--- src/rtl/proc_ctrl.sv ---
// proc_ctrl: control unit for a simple bus-based processor.
// Fetches a 9-bit instruction (III XXX YYY) into IR on Run in T0, then steps through
// T1..T3 issuing bus/register control strobes. Supported: mv, mvi, add, sub; other
// opcodes complete as a nop. Counts completed instructions.
//
// Ports:
//   clk_i          clock, all state updates on the rising edge
//   rst_i          synchronous active-high reset
//   run_i          start request, sampled only in T0
//   din_i[8:0]     instruction word in T0, immediate data in T1 of mvi
//   xaddr_o[2:0]   Rx field of IR (write-enable decoder select)
//   xwr_en_o       write-enable decoder enable
//   yaddr_o[2:0]   register selected to drive the bus (0 when yrd_en_o=0)
//   yrd_en_o       read-select decoder enable
//   dinout_o       DIN drives the bus
//   ain_o          load A from bus
//   gin_o          load G from ALU
//   gout_o         G drives the bus
//   addsub_o       ALU op: 0 add, 1 subtract
//   done_o         instruction completes this cycle
//   instr_count_o  completed-instruction count, modulo 256
module proc_ctrl (
   input  logic       clk_i,
   input  logic       rst_i,
   input  logic       run_i,
   input  logic [8:0] din_i,
   output logic [2:0] xaddr_o,
   output logic       xwr_en_o,
   output logic [2:0] yaddr_o,
   output logic       yrd_en_o,
   output logic       dinout_o,
   output logic       ain_o,
   output logic       gin_o,
   output logic       gout_o,
   output logic       addsub_o,
   output logic       done_o,
   output logic [7:0] instr_count_o
);

   typedef enum logic [1:0] {
      StT0 = 2'd0,
      StT1 = 2'd1,
      StT2 = 2'd2,
      StT3 = 2'd3
   } state_e;

   localparam logic [2:0] OpMv  = 3'b000;
   localparam logic [2:0] OpMvi = 3'b001;
   localparam logic [2:0] OpAdd = 3'b010;
   localparam logic [2:0] OpSub = 3'b011;

   state_e     state_q;
   logic [8:0] ir_q;
   logic [7:0] count_q;

   logic [2:0] opcode;
   logic       is_arith;

   assign opcode   = ir_q[8:6];
   // add and sub share opcode[2:1] = 01; opcode[0] selects subtract
   assign is_arith = (ir_q[8:7] == 2'b01);

   // Moore decode: outputs depend only on state_q and ir_q
   always_comb begin
      xaddr_o  = ir_q[5:3];
      xwr_en_o = 1'b0;
      yaddr_o  = 3'd0;
      yrd_en_o = 1'b0;
      dinout_o = 1'b0;
      ain_o    = 1'b0;
      gin_o    = 1'b0;
      gout_o   = 1'b0;
      addsub_o = 1'b0;
      done_o   = 1'b0;
      unique case (state_q)
         StT0: ;
         StT1: begin
            unique case (opcode)
               OpMv: begin
                  yrd_en_o = 1'b1;
                  yaddr_o  = ir_q[2:0];
                  xwr_en_o = 1'b1;
                  done_o   = 1'b1;
               end
               OpMvi: begin
                  dinout_o = 1'b1;
                  xwr_en_o = 1'b1;
                  done_o   = 1'b1;
               end
               OpAdd, OpSub: begin
                  yrd_en_o = 1'b1;
                  yaddr_o  = ir_q[5:3];
                  ain_o    = 1'b1;
               end
               default: done_o = 1'b1;
            endcase
         end
         StT2: begin
            yrd_en_o = 1'b1;
            yaddr_o  = ir_q[2:0];
            gin_o    = 1'b1;
            addsub_o = ir_q[6];
         end
         StT3: begin
            gout_o   = 1'b1;
            xwr_en_o = 1'b1;
            done_o   = 1'b1;
         end
      endcase
   end

   assign instr_count_o = count_q;

   always_ff @(posedge clk_i) begin
      if (rst_i) begin
         state_q <= StT0;
         ir_q    <= 9'd0;
         count_q <= 8'd0;
      end else begin
         if (done_o) begin
            count_q <= count_q + 8'd1;
         end
         unique case (state_q)
            StT0: begin
               if (run_i) begin
                  ir_q    <= din_i;
                  state_q <= StT1;
               end
            end
            StT1: state_q <= is_arith ? StT2 : StT0;
            StT2: state_q <= StT3;
            StT3: state_q <= StT0;
         endcase
      end
   end

endmodule

--- config.mk ---
export PLATFORM = asap7
export DESIGN_NAME = proc_ctrl
export DESIGN_NICKNAME = d
export VERILOG_FILES = /design/src/rtl/proc_ctrl.sv
export SDC_FILE = /design/constraint.sdc
export NUM_CORES = 1
export LEC_CHECK = 0
export BUFFER_PORTS_ARGS = -buffer_cell BUFx3_ASAP7_75t_R
export CAP_MARGIN = 20
export CORE_MARGIN = 1
export CORE_UTILIZATION = 40
export CORNER = WC
export CTS_CLUSTER_DIAMETER = 50
export DETAILED_ROUTE_END_ITERATION = 7
export PLACE_DENSITY = 0.72
export SETUP_SLACK_MARGIN = 50.0
export SLEW_MARGIN = 15
export SYNTH_ARGS = -nofsm -noshare
export SYNTH_HDL_FRONTEND = slang
export SYNTH_SLANG_ARGS = --single-unit
--- constraint.sdc ---
# times in ps, capacitances in fF
create_clock -name clk_i -period 590 [get_ports clk_i]
set_input_delay 88.5 -clock clk_i [delete_from_list [all_inputs] [get_ports clk_i]]
set_output_delay 88.5 -clock clk_i [all_outputs]
set_load 0.5 [all_outputs]
==> impl.org, run 1 <==
** Timing
- For the pin with the worst max-slew slack, the measured transition is 228 ps.
- Layout Skew :: 6.17 ps
- Post-route minimum period :: 453 ps
- Summed over all failing endpoints, the final setup total negative slack is 0 ps.
- Static timing analysis puts the maximum clock frequency at 2.21 GHz.
- Final Hold Violating Endpoints :: 0
- Setup violation total in the final timing report :: 0
- The final critical path takes up 76.8% of the cycle.
- Setup repair after global routing left no endpoint under its margin.
- The count of pins over their slew limit came to 0.
- The worst pin sits at a relative slew slack of 28.8%.

** Setup path
- Element type at the critical path start :: flop
- Maximum fanout along the worst path :: 6
- The critical path in this run is classified as flop to primary output.
- STA classifies the critical path endpoint as a primary output.
- Data required time of the critical path :: 501 ps
- Data arrives at the worst endpoint at 365 ps.
- Number of cells on the worst reg-to-reg path :: 4

** Yosys
- A synthesized cell averages 0.128 µm².
- For this run, the number of Yosys warnings is 1.
- The mapped netlist covers 15.7 µm².
- Number of unique standard cell types used by synthesis :: 23
- Synthesized net count :: 135
- Number of instances in the synthesized netlist :: 123
- Register area share after synthesis :: 35.2%
- Synthesis inferred 19 register bits.

** CTS
- After clock tree synthesis, the setup repair step added 0 buffers.
- H-tree levels :: 1
- # hold bufs at CTS :: 0
- Clock tree synthesis selected as its root buffer the cell BUFx2_ASAP7_75t_R.
- Clock input transition at the sequential cells of the worst setup and hold paths :: 53 ps
- Clock latency reported for the late side of the worst-skew pair :: 67 ps
- Post-CTS repair changed the size of 0 cells.
- Counting the buffers created by CTS gives 3.
- Maximum buffer depth of the clock tree :: 2
- TritonCTS clock tree :: done
- The clock drives 19 sinks.

** Power and ir drop
- Static Leakage :: 249 nW
- Max VDD drop :: 1140 µV
- Dividing total power by cell area gives a power density of 3640 nW/µm².
- Overall power consumption after layout is estimated at 0.0634 mW.

** Floorplan
- Count of pins on the block boundary :: 34
- Placement row count :: 22
- Starting density of the core :: 42.6%
- Die span in y :: 8.27 µm
- Die ar. :: 68.4 µm²
- From left edge to right edge, the die measures 8.27 µm.
- Core area :: 36.9 µm²

** Routing
- In the routed layout, each cell is associated on average with a via count of 5.58.
- Across all layers, the routed design uses 1016 vias.
- After detailed routing, the average wire length per cell comes to 1.35 µm.
- The detail route stage leaves a number of antenna-violating nets equal to 0.
- The first routing iteration left 21 violations.
- Sum of routed wire length over all layers :: 245 µm
- DR pass1 iterations :: 2
- For this run, design rule violations remaining after detail routing come to 0.

** Run
- Number of max-cap violations :: 0

** Status
- Result of the run :: completed

** Finish
- Layout filler cell count :: 198
- The library cell used most frequently in the layout, excluding fill and tap cells, is BUFx3_ASAP7_75t_R.
- Layout cell share with drive strength beyond 1 :: 45.7%
- The repair_antennas step left the layout with diodes totalling 0.
- Nets :: 151
- Relative to the synthesized area, the layout overhead comes to 10.8%.
- Leading cell types in the layout, fill and taps excluded :: BUFx3_ASAP7_75t_R (33), INVx1_ASAP7_75t_R (19), DFFHQNx1_ASAP7_75t_R (19)

** Placement
- The count of buffers added on input and output ports is 33.
- Dpl hpwl :: 191 µm
- Routability-driven placement finished with a final weighted congestion of 0.490.

** GRT
- The first global-routing pass estimated 405 µm of wire.
- The total overflow left after global routing is 0.
- The via count of the first global-routing pass is 965.
- Global routing consumed, over all layers together, 4.60% of the routing resources.
- Entering global routing, the biggest net connects 20 pins.

** Hold path
- Worst Hold Path Cells :: 2
- Worst hold-check path type :: input port to flop
-- power by group --
group | leakage (nW) | switching [mW] | internal, mW
logic | 191 | 0.00429 | 0.00626
registers | 51.0 | 0.00192 | 0.0318
clock network | 7.07 | 0.00925 | 0.00965
-- sequential cells by signal (all words and copies together) (netlist names) --
name	count
instr_count_o	8
ir_q	9
state_q	2
-- routing by layer --
metal,routed length [µm],share of wire (%),up-vias,global-route usage (%)
M7,0,0,-,0
M6,0,0,0,0
M5,17,6.9,0,2.71
M4,22,9.0,22,2.21
M3,101,41,58,7.39
M2,103,42,524,10.6
M1,-,-,412,-
-- cells by family (layout without fill, tap and decap cells) --
kind of cell              after synthesis  after routing  share of synthesized area (%)
AOI/OAI and AO/OA                      29             29                           21.1
xor gates and xnor gates                2              2                           2.13
buffers and inverters                  43             58                           24.5
DFF                                    19             19                           35.2
and+or+nand+nor                        30             30                           17.1
-- cells in the mapped netlist --
library cell	instances	area, µm²
DFFHQNx1_ASAP7_75t_R	19	5.54
XNOR2x2_ASAP7_75t_R	1	0.160
AND2x2_ASAP7_75t_R	4	0.350
INVx2_ASAP7_75t_R	1	0.0583
AO21x1_ASAP7_75t_R	4	0.350
OR4x1_ASAP7_75t_R	2	0.204
AND3x2_ASAP7_75t_R	1	0.102
BUFx12f_ASAP7_75t_R	1	0.262
AND3x1_ASAP7_75t_R	2	0.175
OR2x2_ASAP7_75t_R	2	0.175
BUFx2_ASAP7_75t_R	6	0.437
BUFx6f_ASAP7_75t_R	15	2.19
OAI22x1_ASAP7_75t_R	3	0.437
NOR2x1_ASAP7_75t_R	1	0.0875
OA21x2_ASAP7_75t_R	2	0.204
OAI21x1_ASAP7_75t_R	6	0.700
NAND2x1_ASAP7_75t_R	13	1.14
OA211x2_ASAP7_75t_R	14	1.63
INVx1_ASAP7_75t_R	19	0.831
OR3x1_ASAP7_75t_R	4	0.350
XNOR2x1_ASAP7_75t_R	1	0.175
AND4x1_ASAP7_75t_R	1	0.102
INVx3_ASAP7_75t_R	1	0.0729
-- cell type report --
type                            count  area (µm²)  area share [%]
Sequential cell                    19        5.54            31.8
Timing Repair Buffer               33        2.89            16.6
Tap cell                           44        1.28            7.36
Inverter                           21       0.962            5.52
Clock buffer                        4       0.423            2.42
Multi-Input combinational cell     61        6.34            36.4
-- through the flow --
| step | area, µm² | setup slack (ps) | util, % | hold WS, ps | std cells |
|---|---|---|---|---|---|
| final | 17.4 | 137 | 47.3 | 60.2 | 182 |
| after global routing | 17.4 | 120 | 47.3 | 55.0 | 182 |
| after CTS | 17.4 | 136 | 47.3 | 58.1 | 182 |
| after detailed placement | 17.0 | 206 | 46.1 | 104 | 178 |
| after global placement | 17.0 | 218 | 46.1 | 104 | 178 |
| after floorplan | 15.7 | 247 | - | 100 | 123 |
-- worst max-delay path: stages (launching register included) --
cell and delay (ps):
DFFHQNx1_ASAP7_75t_R 100, INVx1_ASAP7_75t_R 41, OR4x1_ASAP7_75t_R 93, OAI22x1_ASAP7_75t_R 31
BUFx3_ASAP7_75t_R 32
-- path summary, 6_finish.rpt --
kind / from / to / slack, ps
setup / recovery: state_q[1] / yaddr_o[0] / 137
hold / removal: din_i[8] / ir_q[8] / 60
hold reg to reg: instr_count_o[2] / instr_count_o[2] / 104
setup reg to reg: state_q[0] / ir_q[2] / 194
No activity file was read; power rests on OpenSTA's default activity.
==> inputs of run 2 (changes only) <==
Settings changed: PLACE_DENSITY 0.72 to 0.74.
Clock period 590 ps to 412 ps, I/O delays scaled along.
==> impl.org, run 2 (synthesized netlist as in run 1, its figures left out) <==
** Status
- Result of the run :: completed

** GRT
- The via count of the first global-routing pass was 1100 (+14%).
- The global-route total usage across every layer is 5.13% (+0.53 points).
- The wire length of the first global-routing pass is 450 µm (+11%).
- Leftover overflow at the end of global routing :: 0 (unchanged)
- Largest net degree at the start of global routing :: 20 (unchanged)

** Finish
- Most frequent standard cell in the layout excluding fill and tap cells :: BUFx3_ASAP7_75t_R
- The utilization after layout was 50.3% (+3.0 points).
- The multi-input gate area in the final layout came to 6.53 µm² (+3.0%).
- The share of post-route cells with drive strength above 1 came to 53.9% (+8.3 points).
- Layout Cells excl Fill :: 196 (+7.7%)
- The final design instance area without fill came to 18.6 µm² (+6.4%).
- Layout filler cell count :: 196 (-1.0%)
- The diode insertion count for antenna repair is 0 (unchanged).
- The number of nets in the finished design was 165 (+9.3%).
- ir_q holds more flip-flops than any other register.
- The area growth from synthesis to layout is 18.0%.
- The number of flip-flops under the largest register name was 9 (unchanged).
- The area occupied by registers is 5.55 µm² (+0.26%).
- Leaving out fill and tap cells, the most frequent cells in the layout are BUFx3_ASAP7_75t_R (34), INVx1_ASAP7_75t_R (18), DFFHQNx1_ASAP7_75t_R (18).

** Routing
- DR pass1 iterations :: 4 (+2)
- Number of antenna-violating nets in the routed design :: 0 (unchanged)
- Routed vias/inst :: 5.41 (-3.0%)
- The detailed-routed wire length on M3 is 131 µm (+30%).
- M2 routed wirelength after detailed routing :: 99 µm (-3.9%)
- The via count is 1061 (+4.4%).
- The detailed-route DRC error count was 0 (unchanged).
- Signal routing reaches up to M5.
- The average wire length per cell after detail routing came to 1.38 µm (+2.7%).
- Number of design-rule violations left by the first detailed-router iteration :: 14 (-33%)
- The M4 wirelength from detailed routing was 20 µm (-9.1%).
- Sum of routed wire length over all layers :: 271 µm (+11%)

** Setup path
- Maximum fanout along the worst path :: 6 (unchanged)
- Source of the worst register-to-register timing path :: state_q[0]
- The data arrival time of the critical path is 339 ps (-26 ps).
- STA classifies the critical path startpoint as a flop.
- Type of the setup path with the least slack :: flop to primary output
- Data required time of the critical path :: 350 ps (-151 ps)
- The worst setup path is captured at a primary output.
- Start point of the critical path :: state_q[0]

** Power and ir drop
- Clock share of power :: 23.2% (-6.6 points)
- The overall power consumption came to 0.0865 mW (+36%).
- The net switching power was 0.0222 mW (+44%).
- The worst-case vdd ir drop came to 1390 µV (+22%).
- Power share of the combinational group :: 21.0% (+4.1 points)
- Static Leakage :: 270 nW (+8.5%)
- The total internal power is 0.0640 mW (+34%).
- Power density of the placed cells :: 4660 nW/µm² (+28%)
- The switching part of the total is 25.7% (+1.4 points).
- Sequential share of power :: 55.8% (+2.6 points)

** Timing
- The number of setup violations in the final report was 0 (unchanged).
- Share of the clock period used by the worst path :: 97.3%
- The slew at the pin closest to its max-slew limit was 169 ps (-59.0 ps).
- Setup repair after global routing could not meet its margin everywhere.
- Layout Skew :: 5.42 ps (-0.744 ps)
- The remaining max-slew budget at the tightest pin came to 47.3% (+18 points).
- The final count of hold timing violations is 0 (unchanged).
- Subtracting the final worst setup slack from the clock period gives 401 ps.
- Hold slack :: 35.8 ps (-24.4 ps)
- Minimum setup slack in the final design :: 11.2 ps (-125 ps)
- The sum of negative setup slack is 0 ps (unchanged).
- Pins over their slew limit :: 0 (unchanged)
- Achievable Freq :: 2.49 GHz

** Floorplan
- The die width is 8.27 µm (unchanged).
- Core area :: 36.9 µm² (unchanged)
- Die ar. :: 68.4 µm² (unchanged)
- Die span in y :: 8.27 µm (unchanged)
- Starting density of the core :: 42.6% (unchanged)
- The standard-cell row count was 22 (unchanged).
- The number of top-level pins was 34 (unchanged).

** CTS
- The count of clock tree sinks came to 19 (unchanged).
- H-tree levels :: 1 (unchanged)
- Clock tree root buffer cell :: BUFx2_ASAP7_75t_R
- The hold buffer count at cts was 0 (unchanged).
- TritonCTS clock tree :: done
- Total CTS buffers :: 3 (unchanged)
- Clock input transition at the sequential cells of the worst setup and hold paths :: 48 ps (-4 ps)
- The buffer levels on the longest clock path was 2 (unchanged).
- The insertion delay of the later-clocked pin in the worst-skew pair was 66 ps (-2 ps).

** Run
- Number of max-cap violations :: 0 (unchanged)

** Placement
- Placement-stage worst setup slack :: 44.6 ps (-161 ps)
- Dpl hpwl :: 195 µm (+2.3%)
- The routability congestion estimate is 0.472 (-3.7%).
- IO buf count :: 33 (unchanged)
- The number of cells after detailed placement was 179 (+0.56%).
- The placed cell area is 17.1 µm² (+0.51%).

** Hold path
- The path class of the tightest hold or removal check is input port to flop.
- The startpoint identified for the worst hold timing path is din_i[1].
## run 2: power groups by stage
stage	logic (mW)	registers (mW)	clock network, mW
after floorplan	0.0169	0.0496	0
after global placement	0.0153	0.0501	0
after detailed placement	0.0155	0.0502	0
after CTS	0.0171	0.0483	0.0205
after global routing	0.0192	0.0485	0.0215
final	0.0182	0.0483	0.0201
## run 2: what timing repair did
action                     4_1_cts  5_1_grt
gates resized for setup          6        2
gates cloned                     1        0
setup buffers                    7        5
setup endpoints to repair       12       13
pin swaps                        5        2
## run 2: area by class of cell
type / count / share of cell area, %
sequential: 19 / 29.9
timing repair buffer: 46 / 21.1
multi-input combinational: 62 / 35.2
tap: 44 / 6.91
inverter: 21 / 5.26
clock buffer: 4 / 1.57
## run 2: worst paths after layout
path                                          to  slack [ps]  depth (start not counted)
worst max register to register  instr_count_o[7]          45                          5
worst max-delay path                  yaddr_o[0]          11                          3
worst min register to register  instr_count_o[7]         105                          2
worst min-delay path                     ir_q[1]          36                          2
## run 2: worst max-delay path, stage by stage, from the launching register on
cell,delay (ps)
DFFHQNx2_ASAP7_75t_R,123
OR4x1_ASAP7_75t_R,92
OAI22x1_ASAP7_75t_R,27
BUFx3_ASAP7_75t_R,31
## run 2: per-layer routing
metal / track usage, % / up-vias
M7: 0 / -
M6: 0 / 0
M5: 3.41 / 0
M4: 1.41 / 22
M3: 9.70 / 58
M2: 10.7 / 539
M1: - / 442
